<file path="config.mk">
export PLATFORM = asap7
export DESIGN_NAME = irs_wilkinson_array
export DESIGN_NICKNAME = d
export VERILOG_FILES = /design/src/rtl/irs_model_pkg.sv /design/src/rtl/irs_wilk_prescaler.sv /design/src/rtl/irs_wilkinson_array.sv
export SDC_FILE = /design/constraint.sdc
export NUM_CORES = 1
export LEC_CHECK = 0
export BUFFER_PORTS_ARGS = -buffer_cell BUFx3_ASAP7_75t_R
export CAP_MARGIN = 40
export CORE_MARGIN = 1
export CORE_UTILIZATION = 25
export CORNER = BC
export DETAILED_ROUTE_END_ITERATION = 6
export PLACE_DENSITY_LB_ADDON = 0.15
export SETUP_SLACK_MARGIN = 50.0
export SYNTH_ARGS = -nofsm -noshare
export SYNTH_HDL_FRONTEND = slang
export SYNTH_SLANG_ARGS = --single-unit
</file>
<file path="constraint.sdc">
# times in ps, capacitances in fF
create_clock -name clk_i -period 660 [get_ports clk_i]
set_input_delay 132 -clock clk_i [delete_from_list [all_inputs] [get_ports clk_i]]
set_output_delay 132 -clock clk_i [all_outputs]
set_load 0.5 [all_outputs]
</file>
<file path="src/rtl/irs_model_pkg.sv">
// Shared constants, FSM state type and target arithmetic for the IRS Wilkinson
// digitizer models.
package irs_model_pkg;

  localparam int NCH_DEF   = 8;
  localparam int NBITS_DEF = 12;
  localparam int DIV_W_DEF = 8;

  typedef enum logic [1:0] {
    IDLE = 2'd0,
    RAMP = 2'd1,
    DONE = 2'd2
  } state_t;

  // Adds two levels one bit wider than the result, clamping to 2^nbits-1 so a
  // large pedestal pins the channel at full scale instead of wrapping.
  function automatic logic [31:0] sat_add(input logic [31:0] a,
                                          input logic [31:0] b,
                                          input int unsigned nbits);
    logic [32:0] sum;
    logic [32:0] lim;
    sum = {1'b0, a} + {1'b0, b};
    lim = (33'd1 << nbits) - 33'd1;
    return (sum > lim) ? lim[31:0] : sum[31:0];
  endfunction

endpackage

</file>
<file path="src/rtl/irs_wilk_prescaler.sv">
// Reloadable down-counter that emits one tick every div_i+1 enabled clocks;
// div_i is sampled only on load and on each reload.
module irs_wilk_prescaler #(
  parameter int DIV_W = 8
) (
  input  logic             clk_i,
  input  logic             rst_i,
  input  logic             clr_i,
  input  logic             load_i,
  input  logic             en_i,
  input  logic [DIV_W-1:0] div_i,
  output logic             tick_o
);

  logic [DIV_W-1:0] cnt_q;

  assign tick_o = en_i && (cnt_q == '0);

  // NOTE: sequential state uses non-blocking assignments so every register
  // samples the pre-edge values of its neighbours.
  always_ff @(posedge clk_i or posedge rst_i) begin
    if (rst_i) begin
      cnt_q <= '0;
    end else if (clr_i) begin
      cnt_q <= '0;
    end else if (load_i) begin
      cnt_q <= div_i;
    end else if (en_i) begin
      cnt_q <= tick_o ? div_i : cnt_q - 1'b1;
    end
  end

endmodule

</file>
<file path="src/rtl/irs_wilkinson_array.sv">
// Multi-channel Wilkinson conversion engine: one shared ramp counter is
// compared against every channel's pedestal-shifted level.
module irs_wilkinson_array
  import irs_model_pkg::*;
#(
  parameter int NCH   = NCH_DEF,
  parameter int NBITS = NBITS_DEF,
  parameter int DIV_W = DIV_W_DEF,
  localparam int RDW  = (NCH > 1) ? $clog2(NCH) : 1
) (
  input  logic                 clk_i,
  input  logic                 rst_i,
  input  logic                 start_i,
  input  logic                 clr_i,
  input  logic [DIV_W-1:0]     div_i,
  input  logic [NBITS-1:0]     ped_i,
  input  logic [NCH*NBITS-1:0] sample_i,
  input  logic [RDW-1:0]       rd_ch_i,
  input  logic                 doe_i,
  output logic [NBITS-1:0]     dat_o,
  output logic                 busy_o,
  output logic                 done_o,
  output logic [NCH-1:0]       ovf_o,
  output logic                 tstout_o
);

  localparam logic [NBITS-1:0] FULL  = '1;
  localparam logic [RDW:0]     NCH_L = (RDW + 1)'(NCH);

  state_t           state_q, state_d;
  logic [NBITS-1:0] counter_q;
  logic [NBITS-1:0] counter_next;
  logic             tick;
  logic             accept;
  logic             ch_clear;
  logic             last_tick;
  logic             all_next;
  logic [NCH-1:0]   latched;
  logic [NCH-1:0]   hit;
  logic [NCH-1:0]   ovf;
  logic [NBITS-1:0] values [NCH];

  assign accept       = (state_q == IDLE) && start_i && !clr_i;
  assign ch_clear     = clr_i || accept;
  assign counter_next = counter_q + 1'b1;
  assign last_tick    = (counter_next == FULL);
  assign all_next     = &(latched | hit);

  irs_wilk_prescaler #(
    .DIV_W(DIV_W)
  ) u_prescaler (
    .clk_i (clk_i),
    .rst_i (rst_i),
    .clr_i (clr_i),
    .load_i(accept),
    .en_i  (state_q == RAMP),
    .div_i (div_i),
    .tick_o(tick)
  );

  for (genvar k = 0; k < NCH; k++) begin : g_chan
    logic [NBITS-1:0] target;
    logic [NBITS-1:0] value_q;
    logic             latched_q;
    logic             ovf_q;

    assign target = NBITS'(sat_add(32'(sample_i[k*NBITS +: NBITS]), 32'(ped_i), NBITS));
    // The last tick always carries all-ones, so every late channel captures
    // counter_next; it is an overflow exactly when the compare never fired.
    assign hit[k] = tick && !latched_q && ((counter_next > target) || last_tick);

    always_ff @(posedge clk_i or posedge rst_i) begin
      if (rst_i) begin
        value_q   <= '0;
        latched_q <= 1'b0;
        ovf_q     <= 1'b0;
      end else if (ch_clear) begin
        value_q   <= '0;
        latched_q <= 1'b0;
        ovf_q     <= 1'b0;
      end else if (hit[k]) begin
        value_q   <= counter_next;
        latched_q <= 1'b1;
        ovf_q     <= (counter_next <= target);
      end
    end

    assign latched[k] = latched_q;
    assign ovf[k]     = ovf_q;
    assign values[k]  = value_q;
  end

  always_ff @(posedge clk_i or posedge rst_i) begin
    if (rst_i) begin
      state_q   <= IDLE;
      counter_q <= '0;
    end else begin
      state_q <= state_d;
      if (ch_clear) begin
        counter_q <= '0;
      end else if (tick) begin
        counter_q <= counter_next;
      end
    end
  end

  // NOTE: state_d is defaulted before the case so no path leaves it
  // unassigned, which would infer a latch.
  always_comb begin
    state_d = state_q;
    if (clr_i) begin
      state_d = IDLE;
    end else begin
      case (state_q)
        IDLE:    if (start_i) state_d = RAMP;
        RAMP:    if (tick && (last_tick || all_next)) state_d = DONE;
        DONE:    state_d = IDLE;
        default: state_d = IDLE;
      endcase
    end
  end

  always_ff @(posedge clk_i or posedge rst_i) begin
    if (rst_i) begin
      dat_o <= '0;
    end else if (doe_i && ({1'b0, rd_ch_i} < NCH_L)) begin
      dat_o <= values[rd_ch_i];
    end else begin
      dat_o <= '0;
    end
  end

  assign busy_o   = (state_q == RAMP);
  assign done_o   = (state_q == DONE);
  assign ovf_o    = ovf;
  assign tstout_o = counter_q[NBITS-1];

endmodule

</file>
* After elaboration in Yosys (flattened, before gate mapping)
Index checks and enable logic that the tools add are counted.
** Storage, ports and cells
- Bits of input ports :: 124
- Logic and storage cells :: 193
- Register bits :: 146
- Output and inout port bits :: 23
** Cells by class
- Order comparisons :: 25
- Bitwise gates (word level) :: 2
- Reductions and logical operators :: 53
- Muxes and demuxes :: 70
- Add/sub/neg operators :: 10
- Eq/ne operators :: 5
** Operators with widths (count)
- $mux 12 :: 29
- $add 12x12->13 :: 8
- $gt 13x12->1 const B :: 8
- $gt 12x12->1 :: 8
- $le 12x12->1 :: 8
- $bmux 12 s3 :: 1
- $mux 1 :: 32
- $mux 8 :: 4
- $logic_and 1x1->1 :: 20
- $reduce_bool 2->1 :: 9
- $add 12x1->12 const B :: 1
- $eq 12x12->1 const B :: 1
- $logic_or 1x1->1 :: 10
- $logic_not 1->1 :: 9
- $logic_not 8->1 :: 1
- $or 8x8->8 :: 1
- $reduce_and 8->1 :: 1
- $sub 8x1->8 const B :: 1
- $mux 2 :: 3
- $ne 3x3->1 const B :: 2
- $ge 4x4->1 const B :: 1
- $not 3->4 :: 1
- $pmux 2 s2 :: 1
- $reduce_bool 3->1 :: 1
- other kinds (4) :: 4

* Logic depth before layout (Yosys ltp)
Gate-level depths: netlist of the first run.
- Depth in word-level cells :: 13
- Gate-level depth with buffers :: 21
- Depth with buffers taken out :: 15

* Modules after synthesis
Synthesis of the first run repeated with hierarchy kept, for this count alone.
** Second synthesis, totals
- Cell total of the unflattened synthesis :: 2169
- Area total of the unflattened synthesis :: 275.198 µm²
** Modules (own cells, without submodules)
- irs_wilkinson_array :: area an instance 266.537 µm², instances 1, sequential area each 52.313 µm², cells an instance 2101
- irs_wilk_prescaler :: area an instance 8.661 µm², instances 1, sequential area each 3.033 µm², cells an instance 68

* Worst setup path before layout of the first run
OpenSTA, ideal clock, no wires.
- Kind :: in2reg
- Start :: in ped_i[0]
- End :: reg g_chan[5].value_q[0]
- Stages on the path :: 20
- Arrival :: 585.4 ps
- Path slack :: 59.8 ps
- Setup time :: 14.8 ps
- Path buffers :: 6
- Cell sequence :: BUFx2 > BUFx2 > BUFx2 > NAND2x1 > FAx1 > AO221x1 > AO32x1 > AO31x2 > AO21x1 > BUFx2 > OAI21x1 > AND4x1 > AND5x1 > NAND3x1 > OA211x2 > OR4x1 > BUFx2 > BUFx2 > NAND2x1 > OA211x2
** On the way
- Cells in the longest elaborated chain, start to end :: 7
** Ends and longest elaborated chain
- start, declared :: RTL line irs_wilkinson_array.sv:16 : input logic [NBITS-1:0] ped_i,
- $add 12x12->13 * :: RTL line irs_model_pkg.sv:22 : sum = {1'b0, a} + {1'b0, b};
- $gt 13x12->1 :: RTL line irs_model_pkg.sv:24 : return (sum > lim) ? lim[31:0] : sum[31:0];
- $mux 12 * :: RTL line irs_model_pkg.sv:24
- $gt 12x12->1 * :: RTL line irs_wilkinson_array.sv:70 : assign hit[k] = tick && !latched_q && ((counter_next > target) || last_tick);
- $logic_or 1x1->1 * :: RTL line irs_wilkinson_array.sv:70
- $logic_and 1x1->1 * :: RTL line irs_wilkinson_array.sv:70
- $reduce_bool 2->1 (no line) *
- end signal, assigned :: RTL line irs_wilkinson_array.sv:82 : value_q <= counter_next;
- end, declared :: RTL line irs_wilkinson_array.sv:63 : logic [NBITS-1:0] value_q;
Mark *: on every way between the ends. The rest lies on a longest branch, timed or not.
A chain may end at the register's enable or synchronous reset.

* Worst setup path in the final report of the first run
- Start :: in ped_i[1]
- End :: reg g_chan[5].value_q[6]
Same word-level chain as after synthesis.

==> out/metrics.yaml, run 1 <==
job:
  drv_cap: 0
yosys:
  yosys.area_share.simple: 0.236
  synthArstFlopShare: 1.00
  yosysWarnings: 1
  ys_seq_area_frac: 0.209
  synth_xor_area_frac: 0.133
  synth-compound-area-share: 0.314
  synthFlopType: "DFFASRHQNx1"
  syn_area_per_cell_um2: 0.126
  synth_cell_types: 45
  syn_area_um2: 265
  synth_fa_ha_area_frac: 0.0419
  ys_seq_elements: 146
  synthCells: 2097
  synth_comb_area_leader: "compound AO/OA/AOI/OAI gates"
timing:
  finalCritPeriodShare: 0.876
  rsz0062_at_grt: "false"
  setup-violations-final: 0
  final.setup.tns_ps: 0
  finClkSkew_ps: 5.80
  tightestPinTransition_ps: 204
  fmax_ghz: 1.73
  relSlewSlack: 0.361
  slew_violations: 0
  holdWs_ps: 42.7
  hold_violations: 0
  period_minus_slack_ps: 578
detailed_routing:
  drc: 0
  routedWlPerCell_um: 3.25
  antenna_left: 0
  firstDrtPassIters: 4
  wl_m4_um: 565
  drt-total-wl_um: 8380
  m3_wirelength_um: 4140
  vias: 21500
  initialDrtViolationCount: 371
  m2Wirelength_um: 3490
  vias_per_cell: 8.32
clock_tree:
  ctsResizeCount: 0
  cts.path.max_buffers: 2
  htree_levels: 4
  cts.sinks: 146
  cts-buffers-inserted: 17
  tritoncts: "done"
  path_clk_slew_ps: 9
  root_buffer: "BUFx8"
  holdBufCountCts: 0
  postCtsSetupRepairBufs: 0
  clkLatencyLatePin_ps: 61
grt:
  grt_pass1_wl_um: 11900
  grt-ovfl-total: 0
  grt_max_degree: 82
  grt_pass1_vias: 18600
  grt_usage: 0.0818
floorplanning:
  num_rows: 120
  die-area_um2: 1190
  die_h_um: 34.5
  boundaryPins: 147
  initial_core_util: 0.251
  core_area_um2: 1050
  die_w_um: 34.5
power_and_ir_drop:
  p_int_w: 0.000880
  p_seq_frac: 0.156
  ir_drop_v: 0.00292
  power_density_nw_per_um2: 5020
  total_leakage_power_nw: 179
  p_sw_frac: 0.398
  p_switching_w: 0.000581
  clkPwrFrac: 0.314
  finalPower_w: 0.00146
  pwr-share-comb: 0.530
worst_hold_path:
  hold_path_class: "flip-flop to flip-flop"
  worstHoldStart: "g_chan[4].latched_q$_DFFE_PP0P_"
  hold_depth: 1
  whs_endpoint: "g_chan[4].latched_q$_DFFE_PP0P_"
setup_path:
  worstRegToRegCells: 15
  crit_path_end_kind: "flip-flop"
  criticalPathCategory: "input port to flip-flop"
  cp_max_fo: 26
  critPathRequiredTime_ps: 700
  r2r-end: "g_chan[0].value_q[11]$_DFFE_PP0P_"
  crit_path_start: "ped_i[1]"
  worstPathArrival_ps: 618
  r2r_slack_ps: 134
  startpoint_type: "input port"
  r2r_start: "counter_q[1]$_DFFE_PP0P_"
finish:
  drive_gt1_frac: 0.416
  fin_cells: 2582
  nets: 2402
  diodes: 0
  area_delta_synth_final_pct: 9.84
outcome:
  status: "completed"
placement:
  io_buffers: 146
  place_congestion: 0.568
  place_inst: 2552
  dpl.hpwl_um: 6160
[critical path: stages]
cell	delay (ps)
BUFx3	21
INVx1	60
FAx1	36
AO221x1	32
AO32x1	30
AO31x2	22
AO21x1	40
OR5x1	47
AND3x1	19
OA21x2	13
AO221x1	20
OA211x2	32
OR4x1	28
BUFx3	28
NAND2x1	15
OA211x2	21
[worst max path at each step]
| stage | to | cells after the start |
|---|---|---|
| after detailed placement | g_chan[1].value_q[6]$_DFFE_PP0P_ | 17 |
| after global routing | g_chan[5].value_q[4]$_DFFE_PP0P_ | 16 |
| final | g_chan[5].value_q[6]$_DFFE_PP0P_ | 16 |
| after global placement | g_chan[1].value_q[4]$_DFFE_PP0P_ | 17 |
| after CTS | g_chan[5].value_q[4]$_DFFE_PP0P_ | 16 |
| after floorplan | g_chan[5].value_q[0]$_DFFE_PP0P_ | 20 |
[state kept, by name, indices dropped and copies added (netlist names)]
| signal | cells |
|---|---|
| counter_q | 12 |
| dat_o | 12 |
| g_chan.latched_q | 8 |
| g_chan.ovf_q | 8 |
| g_chan.value_q | 96 |
| state_q | 2 |
| u_prescaler.cnt_q | 8 |
[cells in the mapped netlist (10+ instances only)]
master | count | area [um^2]
AO211x2 | 11 | 2.57
XOR2x2 | 101 | 16.2
AO32x1 | 19 | 2.22
NAND3x1 | 17 | 2.73
NOR2x1 | 55 | 4.81
AO221x1 | 29 | 4.23
XNOR2x2 | 117 | 18.8
AOI21x1 | 33 | 3.85
OR3x1 | 76 | 6.65
AND3x1 | 64 | 5.60
AO31x2 | 23 | 5.37
BUFx2 | 144 | 10.5
AND4x1 | 41 | 4.18
AND2x2 | 90 | 7.87
AO21x1 | 173 | 15.1
OAI21x1 | 37 | 4.32
NAND2x1 | 230 | 20.1
INVx1 | 135 | 5.90
AO22x1 | 28 | 3.67
OA22x2 | 10 | 1.46
MAJx2 | 72 | 9.45
OR2x2 | 53 | 4.64
OR4x1 | 24 | 2.45
DFFASRHQNx1 | 146 | 55.3
AND5x1 | 10 | 1.17
AOI221x1 | 13 | 2.65
OA21x2 | 65 | 6.63
OA211x2 | 195 | 22.7
AOI211x1 | 25 | 4.37
[power groups by stage]
stage          clock network, W  registers (W)  logic (W)
2_1_floorplan                 0       0.000230   0.000655
3_3_place_gp                  0       0.000232   0.000771
3_5_place_dp                  0       0.000232   0.000775
4_1_cts                0.000465       0.000228   0.000776
5_1_grt                0.000476       0.000229   0.000808
6_report               0.000458       0.000228   0.000774
[routing by layer]
layer  global-route usage  share of wire  vias to the layer above
M5                 0.0159          0.023                        0
M3                  0.170           0.49                     1119
M2                  0.195           0.42                    12500
M1                      -              -                     7736
M7                      0              0                        -
M4                 0.0160          0.067                      119
M6                      0              0                        0
[area by class of cell]
class	instances	area, um^2
sequential	146	55.3
tie	146	6.39
multi-input combinational	1659	192
clock inverter	5	0.437
clock buffer	25	6.90
timing repair buffer	165	15.2
fill	4825	762
inverter	135	5.93
tap	301	8.78
[kinds of logic (layout without fill, tap and decap cells)]
group	after synthesis	count (layout)
AO/OA/AOI/OAI	683	683
XOR/XNOR	219	219
adder cells (fa/ha/maj)	80	80
buffers and inverters	291	330
flip-flops	146	146
other	1	146
AND/OR/NAND/NOR	677	677
[stage by stage]
step                      utilization  setup slack, ps  cell area [um^2]
after global routing            0.276             72.4               291
after detailed placement        0.269             33.0               283
final                           0.276             82.0               291
after global placement          0.268             37.7               282
after CTS                       0.276             91.5               291
after floorplan                     -             59.8               271
[layout by cell type (no fill, tap or decap), types with 33 or more instances in the layout]
| master | n |
|---|---|
| XNOR2x2 | 117 |
| OAI21x1 | 37 |
| NOR2x1 | 54 |
| INVx1 | 134 |
| DFFASRHQNx1 | 146 |
| XOR2x2 | 101 |
| MAJx2 | 72 |
| AND4x1 | 41 |
| AO21x1 | 173 |
| AND2x2 | 90 |
| NAND2x1 | 230 |
| AND3x1 | 64 |
| AOI21x1 | 33 |
| BUFx3 | 161 |
| OR2x2 | 53 |
| OA211x2 | 195 |
| OR3x1 | 76 |
| TIEHIx1 | 146 |
| OA21x2 | 65 |
Power figures use the tool's default switching activity.
==> run 2: changes to the inputs <==
Settings changed: CTS_BUF_LIST from default to BUFx4_ASAP7_75t_R BUFx8_ASAP7_75t_R, SETUP_SLACK_MARGIN 50.0 to 20.0.
==> out/metrics.yaml, run 2 (synthesis gave the netlist of run 1 again) <==
outcome:
  status: "completed"  # unchanged
grt:
  grt_pass1_wl_um: 11900  # about the same
  grt_usage: 0.0819  # was 0.0818
  grt-ovfl-total: 0  # unchanged
  grt_pass1_vias: 18600  # about the same
  grt_max_degree: 82  # unchanged
power_and_ir_drop:
  total_leakage_power_nw: 175  # was 179 nW
  power_density_nw_per_um2: 4430  # was 5020 nW/um^2
  ir_drop_v: 0.00239  # was 0.00292 V
  p_int_w: 0.000718  # was 0.000880 W
  p_sw_frac: 0.437  # was 0.398
  p_seq_frac: 0.178  # was 0.156
  p_switching_w: 0.000557  # was 0.000581 W
  clkPwrFrac: 0.214  # was 0.314
  pwr-share-comb: 0.607  # was 0.530
floorplanning:
  die-area_um2: 1190  # unchanged
  die_h_um: 34.5  # unchanged
  core_area_um2: 1050  # unchanged
  boundaryPins: 147  # unchanged
  num_rows: 120  # unchanged
  die_w_um: 34.5  # unchanged
  initial_core_util: 0.251  # unchanged
setup_path:
  critPathRequiredTime_ps: 694  # was 700 ps
  worstRegToRegCells: 15  # unchanged
  worstPathArrival_ps: 620  # was 618 ps
  cp_max_fo: 26  # unchanged
  r2r_start: "counter_q[1]$_DFFE_PP0P_"  # unchanged
  crit_path_start: "ped_i[1]"  # unchanged
  criticalPathCategory: "input port to flip-flop"  # unchanged
  crit_path_end_kind: "flip-flop"  # unchanged
  startpoint_type: "input port"  # unchanged
detailed_routing:
  initialDrtViolationCount: 387  # was 371
  m3_wirelength_um: 4140  # about the same
  drc: 0  # unchanged
  drt-total-wl_um: 8380  # about the same
  vias_per_cell: 8.35  # was 8.32
  routedWlPerCell_um: 3.25  # about the same
  wl_m4_um: 564  # was 565 um
  vias: 21600  # was 21,500
  firstDrtPassIters: 4  # unchanged
  antenna_left: 0  # unchanged
  m2Wirelength_um: 3490  # about the same
timing:
  relSlewSlack: 0.396  # was 0.361
  slew_violations: 0  # unchanged
  rsz0062_at_grt: "false"  # unchanged
  period_minus_slack_ps: 586  # was 578 ps
  setup-violations-final: 0  # unchanged
  holdWs_ps: 42.8  # was 42.7 ps
  finClkSkew_ps: 3.80  # was 5.80 ps
  tightestPinTransition_ps: 193  # was 204 ps
  hold_violations: 0  # unchanged
  finalCritPeriodShare: 0.889  # was 0.876
  final.setup.tns_ps: 0  # unchanged
  fmax_ghz: 1.71  # was 1.73 GHz
finish:
  diodes: 0  # unchanged
  fin_cells: 2582  # unchanged
  layout_commonest_cell: "NAND2x1"  # unchanged
  nets: 2402  # unchanged
  final_cell_mix: "NAND2x1, OA211x2, AO21x1"  # unchanged
  drive_gt1_frac: 0.416  # unchanged
  post-route-util: 0.273  # was 0.276
  largest_reg_flops: 96  # unchanged
  reg_top3: "g_chan.value_q: 96 flops, counter_q: 12 flops, dat_o: 12 flops"  # unchanged
  regMostFlops: "g_chan.value_q"  # unchanged
  area_delta_synth_final_pct: 8.64  # was 9.84%
worst_hold_path:
  hold_path_class: "flip-flop to flip-flop"  # unchanged
  hold_depth: 1  # unchanged
  worstHoldStart: "g_chan[4].latched_q$_DFFE_PP0P_"  # unchanged
job:
  drv_cap: 0  # unchanged
clock_tree:
  postCtsSetupRepairBufs: 0  # unchanged
  ctsResizeCount: 0  # unchanged
  clkLatencyLatePin_ps: 50  # was 61 ps
  tritoncts: "done"  # unchanged
  path_clk_slew_ps: 12  # was 9 ps
  holdBufCountCts: 0  # unchanged
  cts-buffers-inserted: 17  # unchanged
  cts.sinks: 146  # unchanged
  cts.path.max_buffers: 2  # unchanged
  root_buffer: "BUFx8"  # unchanged
  htree_levels: 4  # unchanged
placement:
  dpl.hpwl_um: 6160  # unchanged
  place_inst: 2552  # unchanged
  place_congestion: 0.568  # unchanged
  io_buffers: 146  # unchanged
## run 2: changes by cell type in the layout (fill, tap and decap cells not counted), sizes merged
cell and delta:
BUF -5, INV +5
## run 2: layout make-up
type                    count  area [um^2]
multi-input cells        1659          192
well taps                 301         8.78
clock buffers              20         3.43
fillers                  4836          766
repair buffers            165         15.2
clock inverters            10        0.729
inverters                 135         5.93
tie cells                 146         6.39
flip-flops and latches    146         55.3
## run 2: worst paths after layout
kind / endpoint / slack, ps
min in group asynchronous: u_prescaler.cnt_q[3]$_DFFE_PP0P_ / 89
hold / removal: g_chan[4].latched_q$_DFFE_PP0P_ / 43
setup reg to reg: g_chan[0].value_q[11]$_DFFE_PP0P_ / 136
setup / recovery: g_chan[5].value_q[6]$_DFFE_PP0P_ / 74
hold reg to reg: g_chan[4].latched_q$_DFFE_PP0P_ / 43
max in group asynchronous: g_chan[6].value_q[4]$_DFFE_PP0P_ / 453
## run 2: through the flow
stage	setup slack [ps]	cell area (um^2)	power (W)
after global placement	37.7	282	0.00100
after detailed placement	33.0	283	0.00101
after floorplan	59.8	271	0.000885
after global routing	66.9	288	0.00133
final	73.6	288	0.00128
after CTS	85.4	288	0.00128
## run 2: power groups by stage
stage | clock network [W] | registers (W) | logic, W
finish | 0.000273 | 0.000227 | 0.000774
detailed placement | 0 | 0.000232 | 0.000775
global route | 0.000289 | 0.000228 | 0.000808
global placement | 0 | 0.000232 | 0.000771
floorplan | 0 | 0.000230 | 0.000655
CTS | 0.000278 | 0.000227 | 0.000776
## run 2: critical path: stages
cell	delay [ps]
BUFx3	23
INVx1	56
FAx1	45
AO211x2	28
AO32x1	27
AO31x2	27
AO21x1	39
OR5x1	34
AND4x1	24
AND5x1	35
NAND3x1	9
OA211x2	28
OR4x1	28
BUFx3	28
NAND2x1	15
OA211x2	21
## run 2: layer usage
layer  global-route usage  part of all wire
M2                  0.195              0.42
M3                  0.170              0.49
M4                 0.0160             0.067
M5                 0.0160             0.023
M6                      0                 0
M7                      0                 0
==> run 3: changes to the inputs <==
Settings changed: CORE_UTILIZATION 25 to 55.
==> out/metrics.yaml, run 3 (synthesis gave the netlist of run 1 again) <==
outcome:
  status: "completed"  # unchanged
grt:
  grt_usage: 0.137  # was 0.0819
  grt_pass1_wl_um: 9900  # was 11,900 um
  grt-ovfl-total: 0  # unchanged
  grt_max_degree: 82  # unchanged
  grt_pass1_vias: 18500  # was 18,600
timing:
  slew_violations: 0  # unchanged
  setup-violations-final: 0  # unchanged
  rsz0062_at_grt: "false"  # unchanged
  finClkSkew_ps: 4.81  # was 3.80 ps
  tightestPinTransition_ps: 189  # was 193 ps
  final.setup.tns_ps: 0  # unchanged
  fmax_ghz: 1.82  # was 1.71 GHz
  period_minus_slack_ps: 551  # was 586 ps
  hold_violations: 0  # unchanged
  finalCritPeriodShare: 0.835  # was 0.889
  relSlewSlack: 0.408  # was 0.396
setup_path:
  cpPeakStageDelay_ps: 49  # was 56 ps
  path_cells: "BUFx3 -> INVx1 -> BUFx3 -> FAx1 -> MAJx2 -> MAJx2 -> AO21x1 -> AO21x1 -> OR3x1 -> MAJx2 -> MAJx2 -> MAJx2 -> OA21x2 -> OR2x2 -> AO21x1 -> BUFx3 -> NAND2x1 -> OA211x2"  # was BUFx3 -> INVx1 -> FAx1 -> AO211x2 -> AO32x1 -> AO31x2 -> AO21x1 -> OR5x1 -> AND4x1 -> AND5x1 -> NAND3x1 -> OA211x2 -> OR4x1 -> BUFx3 -> NAND2x1 -> OA211x2
  cp_max_fo: 26  # unchanged
  worstRegToRegCells: 13  # was 15
  worstPathArrival_ps: 586  # was 620 ps
  crit_family: "adder cells"  # was compound AO/OA/AOI/OAI gates
  critical_path.most_common_cell: "MAJx2"
  cp_slowest_cell: "AO21x1"  # was INVx1
  criticalPathCategory: "input port to flip-flop"  # unchanged
  startpoint_type: "input port"  # unchanged
  crit_path_end_kind: "flip-flop"  # unchanged
  critPathRequiredTime_ps: 695  # was 694 ps
  crit_buf_inv: 4  # was 3
  cp.depth: 18  # was 16
floorplanning:
  die-area_um2: 573  # was 1190 um^2
  die_w_um: 23.9  # was 34.5 um
  core_area_um2: 472  # was 1050 um^2
  initial_core_util: 0.560  # was 0.251
  boundaryPins: 147  # unchanged
  num_rows: 80  # was 120
  die_h_um: 23.9  # was 34.5 um
job:
  drv_cap: 0  # unchanged
finish:
  diodes: 0  # unchanged
  fill_cells: 2603  # was 4,836
  final_area_um2: 285  # was 288 um^2
  layout_commonest_cell: "NAND2x1"  # unchanged
  regMostFlops: "g_chan.value_q"  # unchanged
  area_delta_synth_final_pct: 7.65  # was 8.64%
  post-route-util: 0.603  # was 0.273
  reg_top3: "g_chan.value_q: 96 flops, counter_q: 12 flops, dat_o: 12 flops"  # unchanged
  nets: 2401  # was 2,402
  final_cell_mix: "NAND2x1, OA211x2, AO21x1"  # unchanged
  drive_gt1_frac: 0.416  # about the same
  largest_reg_flops: 96  # unchanged
clock_tree:
  tritoncts: "done"  # unchanged
  htree_levels: 4  # unchanged
  ctsResizeCount: 0  # unchanged
  clkLatencyLatePin_ps: 52  # was 50 ps
  holdBufCountCts: 0  # unchanged
  cts.path.max_buffers: 2  # unchanged
  path_clk_slew_ps: 14  # was 12 ps
  cts.sinks: 146  # unchanged
  postCtsSetupRepairBufs: 0  # unchanged
  cts-buffers-inserted: 17  # unchanged
  root_buffer: "BUFx8"  # unchanged
detailed_routing:
  drt-total-wl_um: 6650  # was 8380 um
  antenna_left: 0  # unchanged
  vias: 21200  # was 21,600
  vias_per_cell: 8.69  # was 8.35
  routedWlPerCell_um: 2.72  # was 3.25 um
  drc: 0  # unchanged
  firstDrtPassIters: 6  # was 4
  initialDrtViolationCount: 486  # was 387
power_and_ir_drop:
  total_leakage_power_nw: 176  # was 175 nW
  ir_drop_v: 0.00392  # was 0.00239 V
  power_density_nw_per_um2: 4490  # was 4430 nW/um^2
worst_hold_path:
  hold_path_class: "flip-flop to flip-flop"  # unchanged
  hold_depth: 1  # unchanged
placement:
  place_congestion: 0.605  # was 0.568
  io_buffers: 146  # unchanged
  dpl.hpwl_um: 4980  # was 6160 um
  postPlaceCellArea_um2: 279  # was 283 um^2
[run 3: cell count changes in the layout (fill, tap and decap cells not counted), moves of 2 or more]
cell          previous run  this run
INVx5                    1         5
CKINVDCx5p33             0         3
CKINVDCx6p67             0         2
BUFx3                  161       159
BUFx8                   19        17
INVx2                    5         0
[run 3: final cells by class]
| cell class | count | area (um^2) | area share |
|---|---|---|---|
| Clock buffer | 18 | 3.08 | 0.0108 |
| Inverter | 135 | 5.93 | 0.0208 |
| Timing Repair Buffer | 164 | 15.3 | 0.0536 |
| Multi-Input combinational cell | 1659 | 192 | 0.673 |
| Tie cell | 146 | 6.39 | 0.0224 |
| Sequential cell | 146 | 55.3 | 0.194 |
| Clock inverter | 14 | 2.49 | 0.00875 |
| Tap cell | 160 | 4.67 | 0.0164 |
[run 3: power by group]
group | internal, W | switching [W] | leakage [nW] | total (W)
Combinational | 0.000367 | 0.000396 | 158 | 0.000763
Clock | 0.000137 | 0.000152 | 3.81 | 0.000289
Sequential | 0.000211 | 0.0000160 | 14.7 | 0.000227
Total | 0.000714 | 0.000564 | 176 | 0.00128
[run 3: path summary, 6_finish.rpt]
check                      slack (ps)                       startpoint                                to
setup reg to reg                  181         counter_q[3]$_DFFE_PP0P_  g_chan[5].value_q[2]$_DFFE_PP0P_
setup / recovery                  109                         ped_i[1]  g_chan[6].value_q[9]$_DFFE_PP0P_
min in group asynchronous          81                            rst_i            state_q[1]$_DFFE_PP0P_
hold / removal                     43  g_chan[4].latched_q$_DFFE_PP0P_   g_chan[4].latched_q$_DFFE_PP0P_
hold reg to reg                    43  g_chan[4].latched_q$_DFFE_PP0P_   g_chan[4].latched_q$_DFFE_PP0P_
max in group asynchronous         473                            rst_i  g_chan[2].value_q[1]$_DFFE_PP0P_
[run 3: worst reg2reg max path: stages, from the launching register on]
cell         delay [ps]
DFFASRHQNx1          59
OR5x1                50
OR3x1                41
OR3x2                39
XNOR2x2              46
XNOR2x2              32
AND3x1               24
NAND2x1              11
AO221x1              23
OA211x2              32
OR4x1                29
BUFx3                27
NAND2x1              31
OA211x2              21
[run 3: routing by layer]
| metal | track usage | wire (um) | vias to the layer above |
|---|---|---|---|
| M4 | 0.0349 | 819 | 144 |
| M2 | 0.313 | 2260 | 11800 |
| M6 | 0 | 0 | 0 |
| M1 | - | - | 7736 |
| M5 | 0.0257 | 177 | 2 |
| M3 | 0.291 | 3390 | 1491 |
| M7 | 0 | 0 | - |
[run 3: per-stage QoR]
stage	power (W)	hold WS [ps]	cells	setup WS [ps]
2_1_floorplan	0.000885	40.3	2242	59.8
3_3_place_gp	0.000976	41.6	2406	78.9
3_5_place_dp	0.000986	42.7	2409	71.5
4_1_cts	0.00127	42.8	2441	123
5_1_grt	0.00132	44.7	2442	106
6_report	0.00128	42.9	2442	109
